File: config.mk
export PLATFORM = asap7
export DESIGN_NAME = keypad_scanner_flat
export DESIGN_NICKNAME = d
export VERILOG_FILES = /design/src/rtl/keypad_scanner_if.sv /design/src/rtl/keypad_scanner.sv /design/src/flat_wrapper.sv
export SDC_FILE = /design/constraint.sdc
export NUM_CORES = 1
export LEC_CHECK = 0
export BUFFER_PORTS_ARGS = -buffer_cell BUFx2_ASAP7_75t_R
export CORE_ASPECT_RATIO = 0.75
export CORE_MARGIN = 1
export CORE_UTILIZATION = 35
export CORNER = TC
export DETAILED_ROUTE_END_ITERATION = 16
export SKIP_LAST_GASP = 1
export SYNTH_ARGS = -nofsm -noshare
export SYNTH_HDL_FRONTEND = slang
export SYNTH_SLANG_ARGS = --single-unit
File: constraint.sdc
# times in ps, capacitances in fF
create_clock -name clk -period 350 [get_ports clk]
set_input_delay 105 -clock clk [delete_from_list [all_inputs] [get_ports clk]]
set_output_delay 105 -clock clk [all_outputs]
set_load 2 [all_outputs]
File: src/rtl/keypad_scanner_if.sv
// Keypad-side bundle: row sense, column drive and the debounced key result.
// master: the scanner (samples row, drives col and the key outputs).
// slave:  the keypad model / calculator consumer side.
interface keypad_scanner_if;
    logic [3:0]  row;          // active-low rows, pulled up externally, async to clk
    logic [3:0]  col;          // one-hot active-low column drive
    logic        key_pressed;  // high while a debounced key is held
    logic [24:0] keypad_out;   // last accepted key code, zero-extended

    modport master (
        input  row,
        output col,
        output key_pressed,
        output keypad_out
    );

    modport slave (
        output row,
        input  col,
        input  key_pressed,
        input  keypad_out
    );
endinterface

File: src/rtl/keypad_scanner.sv
// 4x4 matrix keypad scanner with press and release debounce, one code per press.
// Latency: press 2 sync + up to SCAN_DIV window + DEBOUNCE_CYCLES + 1; release 2 + DEBOUNCE_CYCLES + 1.
// No backpressure: key_pressed is a level, keypad_out holds until the next accepted press.
//
// Ports:
//   clk    system clock
//   reset  asynchronous active-low reset
//   kp     keypad_scanner_if.master (row in, col / key_pressed / keypad_out out)
module keypad_scanner #(
    parameter int SCAN_DIV        = 1000,   // cycles per column before sampling, >= 4
    parameter int DEBOUNCE_CYCLES = 20000   // stable samples to accept press/release, >= 1
) (
    input  logic             clk,
    input  logic             reset,
    keypad_scanner_if.master kp
);

    localparam int CNT_W = $clog2(SCAN_DIV);
    localparam int DB_W  = $clog2(DEBOUNCE_CYCLES + 1);

    localparam logic [CNT_W-1:0] CNT_LAST = CNT_W'(SCAN_DIV - 1);
    localparam logic [CNT_W-1:0] CNT_ONE  = CNT_W'(1);
    localparam logic [DB_W-1:0]  DB_LAST  = DB_W'(DEBOUNCE_CYCLES - 1);
    localparam logic [DB_W-1:0]  DB_ONE   = DB_W'(1);

    typedef enum logic [1:0] {
        ST_SCAN     = 2'd0,
        ST_DEBOUNCE = 2'd1,
        ST_HELD     = 2'd2,
        ST_RELEASE  = 2'd3
    } state_t;

    // Row/column position to key code.
    //   r0: 1 2 3 A   r1: 4 5 6 B   r2: 7 8 9 C   r3: F 0 E D
    function automatic logic [3:0] key_code(input logic [3:0] prow, input logic [1:0] c);
        logic [1:0] r;
        logic [3:0] code;
        case (prow)
            4'b1110: r = 2'd0;
            4'b1101: r = 2'd1;
            4'b1011: r = 2'd2;
            default: r = 2'd3;
        endcase
        case ({r, c})
            4'h0:    code = 4'h1;
            4'h1:    code = 4'h2;
            4'h2:    code = 4'h3;
            4'h3:    code = 4'hA;
            4'h4:    code = 4'h4;
            4'h5:    code = 4'h5;
            4'h6:    code = 4'h6;
            4'h7:    code = 4'hB;
            4'h8:    code = 4'h7;
            4'h9:    code = 4'h8;
            4'hA:    code = 4'h9;
            4'hB:    code = 4'hC;
            4'hC:    code = 4'hF;
            4'hD:    code = 4'h0;
            4'hE:    code = 4'hE;
            default: code = 4'hD;
        endcase
        return code;
    endfunction

    // Row synchronizer; rs_q is the only row value the FSM ever looks at.
    logic [3:0]       sync1_q;
    logic [3:0]       rs_q;

    state_t           state_q, state_d;
    logic [1:0]       ci_q, ci_d;
    logic [CNT_W-1:0] cnt_q, cnt_d;
    logic [DB_W-1:0]  db_q, db_d;
    logic [3:0]       prow_q, prow_d;
    logic             kp_q, kp_d;
    logic [3:0]       code_q, code_d;
    logic [3:0]       col_q, col_d;

    logic [3:0]       rs_low;
    logic             one_low;

    // State register and datapath registers.
    always_ff @(posedge clk or negedge reset) begin
        if (!reset) begin
            sync1_q <= 4'hF;
            rs_q    <= 4'hF;
            state_q <= ST_SCAN;
            ci_q    <= 2'd0;
            cnt_q   <= '0;
            db_q    <= '0;
            prow_q  <= 4'hF;
            kp_q    <= 1'b0;
            code_q  <= 4'h0;
            col_q   <= 4'b1110;
        end else begin
            sync1_q <= kp.row;
            rs_q    <= sync1_q;
            state_q <= state_d;
            ci_q    <= ci_d;
            cnt_q   <= cnt_d;
            db_q    <= db_d;
            prow_q  <= prow_d;
            kp_q    <= kp_d;
            code_q  <= code_d;
            col_q   <= col_d;
        end
    end

    // Exactly one row low means a single unambiguous key in the driven column.
    assign rs_low  = ~rs_q;
    assign one_low = (rs_low != 4'd0) && ((rs_low & (rs_low - 4'd1)) == 4'd0);

    // Next-state and datapath update.
    always_comb begin
        state_d = state_q;
        ci_d    = ci_q;
        cnt_d   = cnt_q;
        db_d    = db_q;
        prow_d  = prow_q;
        kp_d    = kp_q;
        code_d  = code_q;

        case (state_q)
            ST_SCAN: begin
                if (cnt_q == CNT_LAST) begin
                    cnt_d = '0;
                    if (one_low) begin
                        prow_d  = rs_q;
                        db_d    = '0;
                        state_d = ST_DEBOUNCE;
                    end else begin
                        // Idle column or multi-row ambiguity: move on.
                        ci_d = ci_q + 2'd1;
                    end
                end else begin
                    cnt_d = cnt_q + CNT_ONE;
                end
            end

            ST_DEBOUNCE: begin
                if (rs_q != prow_q) begin
                    state_d = ST_SCAN;
                    ci_d    = ci_q + 2'd1;
                    cnt_d   = '0;
                end else if (db_q == DB_LAST) begin
                    // Code and key_pressed are registered on the same edge so
                    // the consumer sees a valid code with the rising level.
                    db_d    = db_q + DB_ONE;
                    code_d  = key_code(prow_q, ci_q);
                    kp_d    = 1'b1;
                    state_d = ST_HELD;
                end else begin
                    db_d = db_q + DB_ONE;
                end
            end

            ST_HELD: begin
                // Extra low rows in this column are ignored; only all-high
                // starts a release.
                if (rs_q == 4'hF) begin
                    db_d    = '0;
                    state_d = ST_RELEASE;
                end
            end

            default: begin // ST_RELEASE
                if (rs_q != 4'hF) begin
                    state_d = ST_HELD;
                end else if (db_q == DB_LAST) begin
                    db_d    = '0;
                    kp_d    = 1'b0;
                    ci_d    = ci_q + 2'd1;
                    cnt_d   = '0;
                    state_d = ST_SCAN;
                end else begin
                    db_d = db_q + DB_ONE;
                end
            end
        endcase
    end

    // Column drive tracks the next column index so col is a clean register.
    always_comb begin
        col_d          = ~(4'b0001 << ci_d);
        kp.col         = col_q;
        kp.key_pressed = kp_q;
        kp.keypad_out  = {21'd0, code_q};
    end

endmodule

File: src/flat_wrapper.sv
// flat-port wrapper written by rule: the top's interface ports become plain ports
module keypad_scanner_flat 
#(
    parameter int SCAN_DIV        = 1000,                                             
    parameter int DEBOUNCE_CYCLES = 20000                                                  
)
  (clk, reset, kp_row, kp_col, kp_key_pressed, kp_keypad_out);
  keypad_scanner_if kp_i ();
  input  logic clk;
  input  logic reset;
  input wire logic [$bits(kp_i.row)-1:0] kp_row;
  output wire logic [$bits(kp_i.col)-1:0] kp_col;
  output wire logic [$bits(kp_i.key_pressed)-1:0] kp_key_pressed;
  output wire logic [$bits(kp_i.keypad_out)-1:0] kp_keypad_out;
  assign kp_i.row = kp_row;
  assign kp_col = kp_i.col;
  assign kp_key_pressed = kp_i.key_pressed;
  assign kp_keypad_out = kp_i.keypad_out;
  keypad_scanner #(.SCAN_DIV(SCAN_DIV), .DEBOUNCE_CYCLES(DEBOUNCE_CYCLES)) u_core (.clk(clk), .reset(reset), .kp(kp_i));
endmodule
Word level (Yosys, flattened, before mapping)
Memory sizes are Yosys's and may differ from the RTL's. A register that Yosys moved wholly into a read port is not among the register bits.
Cells that the tools add are included.
- reductions and logical operators: 14
- bitwise operators: 6
- $add $sub $neg: 4
- shifts and indexed selects: 1
- mux-type cells: 35
- equal/unequal tests: 19
- operator list (cell ; number):
    $mux W15 ; 6
    $pmux W15 S3 ; 1
    $mux W10 ; 4
    $mux W2 ; 15
    $pmux W10 S3 ; 1
    $pmux W2 S3 ; 3
    $eq A4 B4 Y1 const B ; 4
    $add A15 B1 Y15 const B ; 1
    $eq A15 B15 Y1 const B ; 1
    $add A10 B1 Y10 const B ; 1
    $eq A10 B10 Y1 const B ; 1
    $reduce_and A5 Y1 ; 2
    $ne A2 B1 Y1 const B ; 4
    $ne A4 B4 Y1 const B ; 2
    $not A4 Y4 ; 2
    $reduce_and A4 Y1 ; 2
    $reduce_and A3 Y1 ; 2
    $reduce_bool A5 Y1 ; 1
    $and A4 B4 Y4 ; 1
    $logic_not A4 Y1 ; 1
    $mux W1 ; 4
    $ne A2 B2 Y1 const B ; 2
    $ne A4 B4 Y1 ; 1
    $reduce_bool A4 Y1 ; 1
    other kinds (14) ; 16
- logic and storage cells: 89
- flip-flop bits (word level): 46
- memories kept: 1
- bits in read-only memories: 64
- memories (memory ; depth ; bits a word ; read ports ; clocked after memory_dff ; wr ports ; line ; source):
    (no name shown) ; 16 ; 4 ; 1 ; 1 ; 0 ; keypad_scanner.sv:44 ; case ({r, c})

Logic depth before layout (Yosys ltp)
Gate-level depths: netlist of the first run.
- depth in word-level cells: 10
- gate-level depth with buffers: 9

Worst setup path before layout of the first run
OpenSTA, ideal clock, no wires.
- kind: flip-flop to flip-flop
- start point: reg u_core.db_q[2]
- end point: reg u_core.col_q[0] (netlist: u_core.kp.col[0])
- arrival: 321.1 ps
- clock period less this slack: 339.7 ps
- stages on the path, launching flop included: 8
- slack: 10.3 ps
- data required time: 331.4 ps
- cell sequence: DFFASRHQNx1 OR4x1 OR5x1 OR5x1 OA211x2 XNOR2x1 INVx3 OR3x2
- cells in the longest elaborated chain, start to end: 6
- RTL lines (what ; line ; source):
    start, declared ; keypad_scanner.sv:72 ; logic [DB_W-1:0] db_q, db_d;
    start signal, assigned ; keypad_scanner.sv:89 ; db_q <= '0;
    start signal, assigned ; keypad_scanner.sv:100 ; db_q <= db_d;
    $eq A15 B15 Y1 ; keypad_scanner.sv:168 ; end else if (db_q == DB_LAST) begin
    $mux W2 ; keypad_scanner.sv:168 ;
    $mux W2 ; keypad_scanner.sv:166 ; if (rs_q != 4'hF) begin
    $pmux W2 S3 ; keypad_scanner.sv:122 ; case (state_q)
    net u_core.ci_d[0] ; keypad_scanner.sv:70 ; logic [1:0] ci_q, ci_d;
    $shl A1 B2 Y4 ; keypad_scanner.sv:183 ; col_d = ~(4'b0001 << ci_d);
    $not A4 Y4 ; keypad_scanner.sv:183 ;
    net u_core.col_d[0] ; keypad_scanner.sv:76 ; logic [3:0] col_q, col_d;
    end signal, assigned ; keypad_scanner.sv:104 ; col_q <= col_d;
    end, declared ; keypad_scanner.sv:76 ;
The timed path passes the listed nets, and every way through them passes these cells.
A chain may end at the register's enable or synchronous reset.

Final worst setup path of the first run
- start point: reg u_core.db_q[9]
- end point: reg u_core.col_q[0] (netlist: u_core.kp.col[0])
Same word-level chain as after synthesis.

==> summary.md, run 1 <==
| Metric | Value |
|---|---|
| Outcome | completed |
| Number of hold buffers added after cts | 0 |
| Startpoint Class | flip-flop |
| Register area share after synthesis | 43.7% |
| Worst Skew | 3.95 ps |
| RSZ-0062 raised after global routing | false |
| H-Tree Level Count | 2 |
| R2R Path Start | u_core.db_q[9]$_DFFE_PN0P_ |
| Row count | 35 |
| Reg-to-reg slack, setup | 10 ps |
| FMAX | 2940 MHz |
| # diodes | 0 |
| Setup bufs post-CTS | 0 |
| Largest net degree at the start of global routing | 26 |
| Power Density | 4300 nW/um2 |
| WL M4 | 50 um |
| Clk buf depth | 2 |
| Post-synth top flop | DFFASRHQNx1 |
| Hold path endpoint | u_core.rs_q[2]$_DFF_PN1_ |
| M2 Use GR | 13.6% |
| Placer Congestion | 0.551 |
| Min-delay worst type | reg2reg |
| Avg Vias per Cell | 6.21 |
| Core area | 121 um2 |
| Drt wl/cell | 1.57 um |
| Syn. warnings | 1 |
| Post-DP HPWL | 565 um |
| Clock net sink count | 50 |
| Design Area, Final | 49.3 um2 |
| Die height | 11.6 um |
| WP data arrival | 384 ps |
| I/O pin total | 36 |
| Clock slew at reported path FFs | 28 ps |
| Critical path type | reg2reg |
| RR Endpoint | u_core.kp.col[0]$_DFF_PN0_ |
| Gr usage total | 5.25% |
| Max stage delay cell, worst path | DFFASRHQNx1 |
| Min-Delay Startpoint | u_core.sync1_q[2]$_DFF_PN1_ |
| Die Wd | 14.9 um |
| Root Buffer | BUFx4 |
| Post-synth ARST share | 100% |
| Post-DP Area | 48.5 um2 |
| Req. time, crit path | 394 ps |
| Final worst path period share | 97.2% |
| Max cap viols | 0 |
| Fin cells | 461 |
| Gate Count Post-Synth | 319 |
| Area occupied by multi-input gates | 20.0 um2 |
| Leak pwr | 38.7 nW |
| Nets | 397 |
| GRT overflow | 0 |
| Synth top area share | 43.7% |
| Share of post-route cells with drive strength above 1 | 22.8% |
| GR peak layer | M2 |
| Antenna Nets Post-Route | 0 |
| Setup-failing EPs final | 0 |
| DRT Pass-1 Iters | 3 |
| Avg Cell Area, Syn | 0.136 um2 |
| M4 Resource Use GR | 1.80% |
| Mapped Area | 43.4 um2 |
| Largest fanout on the critical path | 4 |
| Slew HR | 71.9% |
| CTS tree | done |
| Worst path most repeated cell | OR5x1 |
| M3 Use GR | 8.73% |
| Worst hold stages | 1 |
| Area grow syn2layout | 13.6% |
| CP Cell Sequence | OR3x1, OR5x1, OR5x1, OA211x2, XNOR2x1, INVx3, OR3x2 |
| Input/output buffers | 14 |
| Vias post-DR | 2,862 |
| Initial Utilization | 35.9% |
| Clock latency at the later pin of the worst-skew pair | 59 ps |
| Setup tns final | 0 ps |
| Netlist cell types | 33 |
| Vias in the first global route | 2,527 |
| Max Slew Vio Count | 0 |
| Placed Cells | 454 |
| Synth Register Bits | 50 |
| Most area-hungry cell type in the Yosys netlist | DFFASRHQNx1 |
| M3 routed WL | 310 um |
| Die ar. | 173 um2 |
| Global-route wire length before repair | 1190 um |
| Peak VDD IR | 1480 uV |
| CTS resizes | 0 |
| Top cells by area, synth | DFFASRHQNx1, BUFx2, AO21x1 |
| WL final | 725 um |
| WL M2 | 340 um |
| Final hold violation count | 0 |
| FF/Latch Area | 19.0 um2 |
| Slowest Stage Delay on Critical Path | 65 ps |
| Worst Setup End Kind | flip-flop |
| Top cells by count, synth | DFFASRHQNx1, INVx1, BUFx2, AO21x1, NAND2x1 |
| Worst-Margin Slew | 89.9 ps |
| Most frequent cell after synthesis | DFFASRHQNx1 |
| Residual DRC count | 0 |
| Min Clock Period, post-route | 340 ps |
| 1st-iter DRT viols | 56 |
| Fill cells | 597 |
| R2R depth | 7 |
| TritonCTS Buffers | 5 |
logic make-up (layout without fill, tap and decap cells):
family / after synthesis / after routing / synth area share, %
flip-flops: 50 / 50 / 43.7
XOR/XNOR: 12 / 12 / 4.47
AO/OA/AOI/OAI: 78 / 78 / 19.4
buffers and inverters: 74 / 77 / 9.89
AND/OR/NAND/NOR: 103 / 103 / 22.3
other: 2 / 71 / 0.202
power breakdown:
part | internal, W | total [W] | switching (W)
sequential | 0.000105 | 0.000106 | 0.00000141
combinational | 0.00000353 | 0.0000162 | 0.0000127
clock | 0.0000368 | 0.0000895 | 0.0000527
area by class of cell:
type	count	area share (%)
flip-flops and latches	50	38.5
tie cells	71	6.30
inverters	40	3.61
clock inverters	1	0.148
clock buffers	6	1.39
well taps	70	4.14
repair buffers	30	5.27
multi-input cells	193	40.7
worst max-delay path: cells and delay by family (launching register included):
kind                      cells  cell delay [ps]
AOI/OAI and AO/OA             1               41
xor gates and xnor gates      1               31
buffers and inverters         1               16
DFF                           1               65
and+or+nand+nor               4              171
cells in the final DEF, fill, tap and decap left out, drive strengths merged, types with 2 or more instances in the layout:
cell type and count:
AO21 26, OA21 19, NOR2 10, AND3 15
AOI21 9, AO22 3, AND2 6, NAND2 22
NAND3 3, AND4 3, OR3 21, INV 41
OR2 8, OR5 3, XNOR2 12, BUF 36
OR4 9, NOR3 2, OA211 4, OAI21 12
TIEHI 50, DFFASRHQN 50, TIELO 21
routing by layer:
layer  part of all wire (%)  vias up
M5                      3.2        0
M1                        -     1119
M6                        0        0
M7                        0        -
M4                      6.9       23
M2                       47     1622
M3                       43       98
registers in the layout (all words and copies together), names as in the netlist:
register,cells
u_core.ci_q,2
u_core.kp.col,4
u_core.prow_q,4
u_core.sync1_q,4
u_core.kp.key_pressed,1
u_core.state_q,2
u_core.code_q,4
u_core.rs_q,4
u_core.db_q,15
u_core.cnt_q,10
per-stage QoR:
step / hold WS, ps / utilization, % / worst slack (ps) / power [W]
2_1_floorplan: 46.6 / - / 10.3 / 0.000124
3_3_place_gp: 46.8 / 40.1 / 15.1 / 0.000126
3_5_place_dp: 47.0 / 40.1 / 10.6 / 0.000126
4_1_cts: 42.1 / 40.7 / 6.32 / 0.000214
5_1_grt: 40.0 / 40.7 / 0.698 / 0.000221
6_report: 43.3 / 40.7 / 9.66 / 0.000212
how the worst max path moves through the flow:
stage,startpoint,end,slack (ps),depth (start not counted)
3_5_place_dp,u_core.db_q[3]$_DFFE_PN0P_,u_core.kp.col[0]$_DFF_PN0_,11,7
2_1_floorplan,u_core.db_q[2]$_DFFE_PN0P_,u_core.kp.col[0]$_DFF_PN0_,10,7
5_1_grt,u_core.db_q[11]$_DFFE_PN0P_,u_core.kp.col[0]$_DFF_PN0_,0.7,7
3_3_place_gp,u_core.db_q[3]$_DFFE_PN0P_,u_core.kp.col[0]$_DFF_PN0_,15,7
6_report,u_core.db_q[9]$_DFFE_PN0P_,u_core.kp.col[0]$_DFF_PN0_,10,7
4_1_cts,u_core.db_q[3]$_DFFE_PN0P_,u_core.kp.col[0]$_DFF_PN0_,6,7
(Power assumes the default switching activity.)
==> run 2: changes to the inputs <==
--- a/config.mk
+++ b/config.mk
@@ -8,9 +8,10 @@
 export BUFFER_PORTS_ARGS = -buffer_cell BUFx2_ASAP7_75t_R
 export CORE_ASPECT_RATIO = 0.75
 export CORE_MARGIN = 1
-export CORE_UTILIZATION = 35
+export CORE_UTILIZATION = 59
 export CORNER = TC
 export DETAILED_ROUTE_END_ITERATION = 16
+export PLACE_DENSITY = 0.82
 export SKIP_LAST_GASP = 1
 export SYNTH_ARGS = -nofsm -noshare
 export SYNTH_HDL_FRONTEND = slang
==> summary.md, run 2 (synthesis results as in run 1) <==
| Metric | Value |
|---|---|
| Outcome | completed (unchanged) |
| Global-route wire length before repair | 1160 um (was 1190 um) |
| Startpoint Class | flip-flop (unchanged) |
| Seq pwr share | 55.3% (was 50.1%) |
| Slew HR | 71.0% (was 71.9%) |
| Worst Setup End Kind | flip-flop (unchanged) |
| Drt wl/cell | 1.55 um (was 1.57 um) |
| Root Buffer | BUFx2 (was BUFx4) |
| WL M2 | 265 um (was 340 um) |
| Worst-Margin Slew | 92.8 ps (was 89.9 ps) |
| M3 Use GR | 14.7% (was 8.73%) |
| Residual DRC count | 0 (unchanged) |
| FMAX | 2940 MHz (about the same) |
| Clock Power Share | 36.2% (was 42.2%) |
| Post-layout util | 68.1% (was 40.7%) |
| I/O pin total | 36 (unchanged) |
| WL final | 693 um (was 725 um) |
| Switching share of power | 33.1% (was 31.5%) |
| Min Clock Period, post-route | 340 ps (about the same) |
| RR Endpoint | u_core.kp.col[0]$_DFF_PN0_ (unchanged) |
| P_sw | 0.0000632 W (was 0.0000668 W) |
| 1st-iter DRT viols | 62 (was 56) |
| Placer Congestion | 0.548 (was 0.551) |
| Clock net sink count | 50 (unchanged) |
| Req. time, crit path | 391 ps (was 394 ps) |
| Final setup margin | 9.75 ps (was 9.66 ps) |
| Initial Utilization | 60.5% (was 35.9%) |
| Clock slew at reported path FFs | 41 ps (was 28 ps) |
| Power Density | 3920 nW/um2 (was 4300 nW/um2) |
| Clock latency at the later pin of the worst-skew pair | 56 ps (was 59 ps) |
| Worst hold stages | 1 (unchanged) |
| Vias post-DR | 2,880 (was 2,862) |
| Comb power frac | 8.5% (was 7.7%) |
| H-Tree Level Count | 2 (unchanged) |
| GR peak layer | M2 (unchanged) |
| Min-delay worst type | in2reg (was reg2reg) |
| Peak VDD IR | 1580 uV (was 1480 uV) |
| Die Wd | 11.9 um (was 14.9 um) |
| M4 Resource Use GR | 2.64% (was 1.80%) |
| Largest net degree at the start of global routing | 28 (was 26) |
| Largest fanout on the critical path | 4 (unchanged) |
| Critical path type | reg2reg (unchanged) |
| Post-DP HPWL | 545 um (was 565 um) |
| R2R Path Start | u_core.db_q[11]$_DFFE_PN0P_ (was u_core.db_q[9]$_DFFE_PN0P_) |
| Max Slew Vio Count | 0 (unchanged) |
| Final hold violation count | 0 (unchanged) |
| Nets | 400 (was 397) |
| WP data arrival | 381 ps (was 384 ps) |
| Design Area, Final | 48.8 um2 (was 49.3 um2) |
| Leak pwr | 38.7 nW (about the same) |
| Area occupied by multi-input gates | 20.0 um2 (unchanged) |
| Gr usage total | 7.88% (was 5.25%) |
| # diodes | 0 (unchanged) |
| Fill cells | 409 (was 597) |
| Biggest regs | u_core.db_q: 15 flops, u_core.cnt_q: 10 flops (unchanged) |
| Die height | 9.42 um (was 11.6 um) |
| Hold path endpoint | u_core.sync1_q[2]$_DFF_PN1_ (was u_core.rs_q[2]$_DFF_PN1_) |
| TritonCTS Buffers | 5 (unchanged) |
| GRT overflow | 0 (unchanged) |
| R2R depth | 7 (unchanged) |
| WL M4 | 89 um (was 50 um) |
| Worst Skew | 5.74 ps (was 3.95 ps) |
| Min-Delay Startpoint | kp_row[2] (was u_core.sync1_q[2]$_DFF_PN1_) |
| Vias in the first global route | 2,577 (was 2,527) |
| Max cap viols | 0 (unchanged) |
| M2 Use GR | 19.8% (was 13.6%) |
| M3 routed WL | 325 um (was 310 um) |
| Most frequent cells in the layout | DFFASRHQNx1, TIEHIx1, INVx1, AO21x1, NAND2x1 (unchanged) |
| Die ar. | 112 um2 (was 173 um2) |
| Row count | 27 (was 35) |
| Setup-failing EPs final | 0 (unchanged) |
| FF/Latch Area | 19.0 um2 (unchanged) |
| Post-DP Area | 47.9 um2 (was 48.5 um2) |
| Antenna Nets Post-Route | 0 (unchanged) |
| Area grow syn2layout | 12.4% (was 13.6%) |
| Internal | 0.000128 W (was 0.000145 W) |
| CTS tree | done (unchanged) |
| Overall power | 0.000191 W (was 0.000212 W) |
| Reg-to-reg slack, setup | 10 ps (about the same) |
| DRT Pass-1 Iters | 3 (unchanged) |
| RSZ-0062 raised after global routing | false (unchanged) |
| Most flops, register | u_core.db_q (unchanged) |
| Input/output buffers | 14 (unchanged) |
| Max reg flops | 15 (unchanged) |
| Setup tns final | 0 ps (unchanged) |
| Avg Vias per Cell | 6.43 (was 6.21) |
| Pre-CTS setup slack | 10.0 ps (was 10.6 ps) |
| Share of post-route cells with drive strength above 1 | 23.4% (was 22.8%) |
| Core area | 71.6 um2 (was 121 um2) |
| Clk buf depth | 2 (unchanged) |
| Final worst path period share | 97.2% (about the same) |
==> run 2: power by group through the flow <==
stage | sequential, W | combinational [W] | clock [W]
detailed placement | 0.000110 | 0.0000158 | 0
CTS | 0.000106 | 0.0000158 | 0.0000697
global route | 0.000106 | 0.0000175 | 0.0000735
floorplan | 0.000110 | 0.0000140 | 0
finish | 0.000106 | 0.0000162 | 0.0000691
global placement | 0.000110 | 0.0000156 | 0
==> run 2: final cells by class <==
type	instances	share of cell area (%)
clock buffers	7	1.05
well taps	54	3.23
repair buffers	33	5.74
inverters	40	3.65
multi-input cells	193	41.1
flip-flops and latches	50	38.9
tie cells	71	6.37
==> run 2: how the worst max path moves through the flow <==
stage	endpoint	depth (start not counted)	start	slack [ps]
final	u_core.kp.col[0]$_DFF_PN0_	7	u_core.db_q[11]$_DFFE_PN0P_	10
after global routing	u_core.kp.col[0]$_DFF_PN0_	7	u_core.db_q[11]$_DFFE_PN0P_	1
after CTS	u_core.kp.col[0]$_DFF_PN0_	7	u_core.db_q[2]$_DFFE_PN0P_	3
after detailed placement	u_core.kp.col[0]$_DFF_PN0_	7	u_core.db_q[2]$_DFFE_PN0P_	10
after global placement	u_core.kp.col[0]$_DFF_PN0_	7	u_core.db_q[3]$_DFFE_PN0P_	13
after floorplan	u_core.kp.col[0]$_DFF_PN0_	7	u_core.db_q[2]$_DFFE_PN0P_	10
==> run 2: through the flow <==
stage / cells / hold slack, ps
finish: 448 / 41.8
global placement: 437 / 46.7
global route: 448 / 37.5
CTS: 444 / 41.0
detailed placement: 437 / 47.5
floorplan: 388 / 46.6
==> run 2: what timing repair did <==
action,in CTS,in global routing
setup buffers,0,4
hold buffers,0,0
gates resized for setup,0,0
endpoints found under the setup margin,0,1
==> run 2: per-layer routing <==
metal,share of wire (%),vias to the layer above
M5,1.9,0
M3,47,179
M6,0,0
M4,13,18
M2,38,1558
M7,0,-
M1,-,1125
==> run 2: worst max-delay path: stages, from the launching register on <==
cell and delay [ps]:
DFFASRHQNx1 69, OR3x1 42, OR5x1 57, OR5x1 50, OA211x2 41, XNOR2x1 31, INVx3 16, OR3x2 18
==> run 3: changes to the inputs <==
--- a/config.mk
+++ b/config.mk
@@ -5,13 +5,14 @@
 export SDC_FILE = /design/constraint.sdc
 export NUM_CORES = 1
 export LEC_CHECK = 0
+export ABC_AREA = 1
 export BUFFER_PORTS_ARGS = -buffer_cell BUFx2_ASAP7_75t_R
 export CORE_ASPECT_RATIO = 0.75
 export CORE_MARGIN = 1
-export CORE_UTILIZATION = 59
+export CORE_UTILIZATION = 61
 export CORNER = TC
 export DETAILED_ROUTE_END_ITERATION = 16
-export PLACE_DENSITY = 0.82
+export PLACE_DENSITY = 0.83
 export SKIP_LAST_GASP = 1
 export SYNTH_ARGS = -nofsm -noshare
 export SYNTH_HDL_FRONTEND = slang
==> summary.md, run 3 <==
| Metric | Value |
|---|---|
| Clock latency at the later pin of the worst-skew pair | 59 ps (was 56 ps) |
| Global-route wire length before repair | 1490 um (was 1160 um) |
| Internal | 0.000147 W (was 0.000128 W) |
| Nets | 504 (was 400) |
| Worst-Margin Slew | 175 ps (was 92.8 ps) |
| H-Tree Level Count | 2 (unchanged) |
| Share of post-route cells with drive strength above 1 | 18.6% (was 23.4%) |
| RSZ-0062 raised after global routing | false (unchanged) |
| DRT Pass-1 Iters | 3 (unchanged) |
| Largest fanout on the critical path | 10 (was 4) |
| Vias post-DR | 3,600 (was 2,880) |
| Min Clock Period, post-route | 322 ps (was 340 ps) |
| RR Endpoint | u_core.state_q[1]$_DFFE_PN0P_ (was u_core.kp.col[0]$_DFF_PN0_) |
| Gr usage total | 8.61% (was 7.88%) |
| Die Wd | 13.0 um (was 11.9 um) |
| Synth top area share | 34.2% (was 43.7%) |
| Peak VDD IR | 2210 uV (was 1580 uV) |
| WL M2 | 350 um (was 265 um) |
| Antenna Nets Post-Route | 0 (unchanged) |
| Input/output buffers | 14 (unchanged) |
| Most area-hungry cell type in the Yosys netlist | DFFASRHQNx1 (unchanged) |
| Hold path endpoint | u_core.sync1_q[1]$_DFF_PN1_ (was u_core.sync1_q[2]$_DFF_PN1_) |
| Residual DRC count | 0 (unchanged) |
| Slew HR | 45.4% (was 71.0%) |
| Placer Congestion | 0.564 (was 0.548) |
| TritonCTS Buffers | 5 (unchanged) |
| Die height | 10.3 um (was 9.42 um) |
| Area grow syn2layout | 9.47% (was 12.4%) |
| Post-DP HPWL | 698 um (was 545 um) |
| Clk buf depth | 2 (unchanged) |
| WL M4 | 90 um (was 89 um) |
| Max reg flops | 15 (unchanged) |
| Startpoint Class | flip-flop (unchanged) |
| Avg Cell Area, Syn | 0.131 um2 (was 0.136 um2) |
| Outcome | completed (unchanged) |
| Setup-failing EPs final | 0 (unchanged) |
| Synth Register Bits | 50 (unchanged) |
| # diodes | 0 (unchanged) |
| WP data arrival | 374 ps (was 381 ps) |
| Row count | 30 (was 27) |
| Power Density | 3600 nW/um2 (was 3920 nW/um2) |
| R2R depth | 11 (was 7) |
| Top cells by count, synth | OAI21x1, INVx1, NOR2x1, DFFASRHQNx1, NAND2x1 (was DFFASRHQNx1, INVx1, BUFx2, AO21x1, NAND2x1) |
| Final worst path period share | 92.0% (was 97.2%) |
| Gate Count Post-Synth | 424 (was 319) |
| Seq pwr share | 48.8% (was 55.3%) |
| Min-delay worst type | in2reg (unchanged) |
| Initial Utilization | 62.4% (was 60.5%) |
| Critical path type | reg2reg (unchanged) |
| Die ar. | 133 um2 (was 112 um2) |
| I/O pin total | 36 (unchanged) |
| Clock slew at reported path FFs | 30 ps (was 41 ps) |
| Largest net degree at the start of global routing | 33 (was 28) |
| Syn. warnings | 1 (unchanged) |
| Max cap viols | 0 (unchanged) |
| Switching share of power | 32.6% (was 33.1%) |
| Biggest regs | u_core.db_q: 15 flops, u_core.cnt_q: 10 flops (unchanged) |
| CTS tree | done (unchanged) |
| Top cells by area, synth | DFFASRHQNx1, OAI21x1, NOR2x1 (was DFFASRHQNx1, BUFx2, AO21x1) |
| Worst hold stages | 1 (unchanged) |
| CTS resizes | 0 (unchanged) |
| Post-synth top flop | DFFASRHQNx1 (unchanged) |
| Worst Setup End Kind | flip-flop (unchanged) |
| Vias in the first global route | 3,287 (was 2,577) |
| Leak pwr | 47.8 nW (was 38.7 nW) |
| Max layer used | M5 (unchanged) |
| Overall power | 0.000218 W (was 0.000191 W) |
| 1st-iter DRT viols | 74 (was 62) |
| FMAX | 3110 MHz (was 2940 MHz) |
| Core area | 88.8 um2 (was 71.6 um2) |
| Avg Vias per Cell | 6.44 (was 6.43) |
| Post-synth ARST share | 100% (unchanged) |
| Fill cells | 473 (was 409) |
| Reg-to-reg slack, setup | 28 ps (was 10 ps) |
| Most frequent cell after synthesis | OAI21x1 (was DFFASRHQNx1) |
| Register area share after synthesis | 34.2% (was 43.7%) |
| Comb power frac | 9.1% (was 8.5%) |
| Most flops, register | u_core.db_q (unchanged) |
| Netlist cell types | 36 (was 33) |
| Final hold violation count | 0 (unchanged) |
| Most frequent cells in the layout | OAI21x1, INVx1, NOR2x1 (was DFFASRHQNx1, TIEHIx1, INVx1, AO21x1, NAND2x1) |
| M3 routed WL | 419 um (was 325 um) |
| Clock Power Share | 42.1% (was 36.2%) |
| Clock net sink count | 50 (unchanged) |
| Root Buffer | BUFx4 (was BUFx2) |
| Req. time, crit path | 402 ps (was 391 ps) |
| Setup tns final | 0 ps (unchanged) |
| P_sw | 0.0000712 W (was 0.0000632 W) |
| Min-Delay Startpoint | kp_row[1] (was kp_row[2]) |
| WL final | 877 um (was 693 um) |
| Drt wl/cell | 1.57 um (was 1.55 um) |
| Most common cell after layout, fill and taps aside | OAI21x1 |
| Post-layout util | 68.3% (was 68.1%) |
| R2R Path Start | u_core.cnt_q[4]$_DFFE_PN0P_ (was u_core.db_q[11]$_DFFE_PN0P_) |
| Max Slew Vio Count | 0 (unchanged) |
| Worst Skew | 4.72 ps (was 5.74 ps) |
| GRT overflow | 0 (unchanged) |
| Mapped Area | 55.4 um2 (was 43.4 um2) |
[run 3: changes by cell type in the layout (fill, tap and decap cells not counted), sizes merged, moves of 8 or more]
| cell | previous run | this run |
|---|---|---|
| NOR2 | 10 | 59 |
| INV | 40 | 62 |
| OAI21 | 12 | 54 |
| NAND3 | 3 | 11 |
| OR4 | 9 | 1 |
| XOR2 | 0 | 14 |
| NAND2 | 22 | 58 |
| OR3 | 21 | 5 |
| AO21 | 26 | 16 |
| OA21 | 19 | 5 |
| OR2 | 8 | 0 |
[run 3: cells by family after synthesis]
kind of cell           synth area share (%)
flip-flops                             34.2
other                                 0.158
AO/OA/AOI/OAI                          20.3
buffers and inverters                  10.0
XOR/XNOR                               5.58
AND/OR/NAND/NOR                        29.8
[run 3: worst max-delay path by stage]
stage	to	from
global placement	u_core.db_q[14]$_DFFE_PN0P_	u_core.rs_q[2]$_DFF_PN1_
detailed placement	u_core.db_q[13]$_DFFE_PN0P_	u_core.rs_q[2]$_DFF_PN1_
floorplan	u_core.db_q[3]$_DFFE_PN0P_	u_core.rs_q[1]$_DFF_PN1_
global route	u_core.state_q[1]$_DFFE_PN0P_	u_core.cnt_q[0]$_DFFE_PN0P_
CTS	u_core.db_q[13]$_DFFE_PN0P_	u_core.rs_q[2]$_DFF_PN1_
finish	u_core.state_q[1]$_DFFE_PN0P_	u_core.cnt_q[4]$_DFFE_PN0P_
[run 3: area by class of cell]
cell class	count	area, um2	area share [%]
Multi-Input combinational cell	281	30.8	50.8
Sequential cell	50	19.0	31.2
Tie cell	71	3.11	5.12
Inverter	60	2.76	4.54
Timing Repair Buffer	29	2.45	4.04
Tap cell	60	1.75	2.88
Clock buffer	6	0.685	1.13
Clock inverter	2	0.146	0.240
[run 3: metrics by stage]
| stage | area, um2 | hold WS [ps] | worst slack, ps | std cells |
|---|---|---|---|---|
| after global placement | 59.3 | 46.8 | 16.2 | 545 |
| final | 60.7 | 43.4 | 28.0 | 559 |
| after global routing | 60.7 | 39.4 | 17.7 | 559 |
| after CTS | 60.1 | 43.2 | 13.0 | 553 |
| after floorplan | 58.4 | 46.6 | 45.6 | 493 |
| after detailed placement | 59.3 | 47.5 | 12.8 | 545 |
[run 3: power groups by stage]
| stage | sequential [W] | combinational (W) | clock (W) |
|---|---|---|---|
| after floorplan | 0.000110 | 0.0000184 | 0 |
| after global placement | 0.000110 | 0.0000194 | 0 |
| after detailed placement | 0.000110 | 0.0000194 | 0 |
| after CTS | 0.000107 | 0.0000195 | 0.0000939 |
| after global routing | 0.000107 | 0.0000214 | 0.0000982 |
| final | 0.000107 | 0.0000198 | 0.0000920 |
[run 3: worst max-delay path: stages, from the launching register on]
cell	delay, ps
DFFASRHQNx1	84
INVx2	20
NOR2x1	18
INVx1	16
NOR2x1	17
NAND2x2	20
NAND2x2	22
NAND3x2	22
BUFx3	36
NOR2x1	25
NAND2x1	18
OAI21x1	13
[run 3: what timing repair did]
action | in CTS | in global routing
endpoints found under the setup margin | 0 | 1
hold buffers | 0 | 0
setup buffers | 0 | 6
[run 3: layer usage]
layer / up-vias / global-route usage, %
M1: 1395 / -
M7: - / 0
M3: 195 / 16.5
M2: 1986 / 21.4
M5: 0 / 1.49
M6: 0 / 0
M4: 24 / 2.66
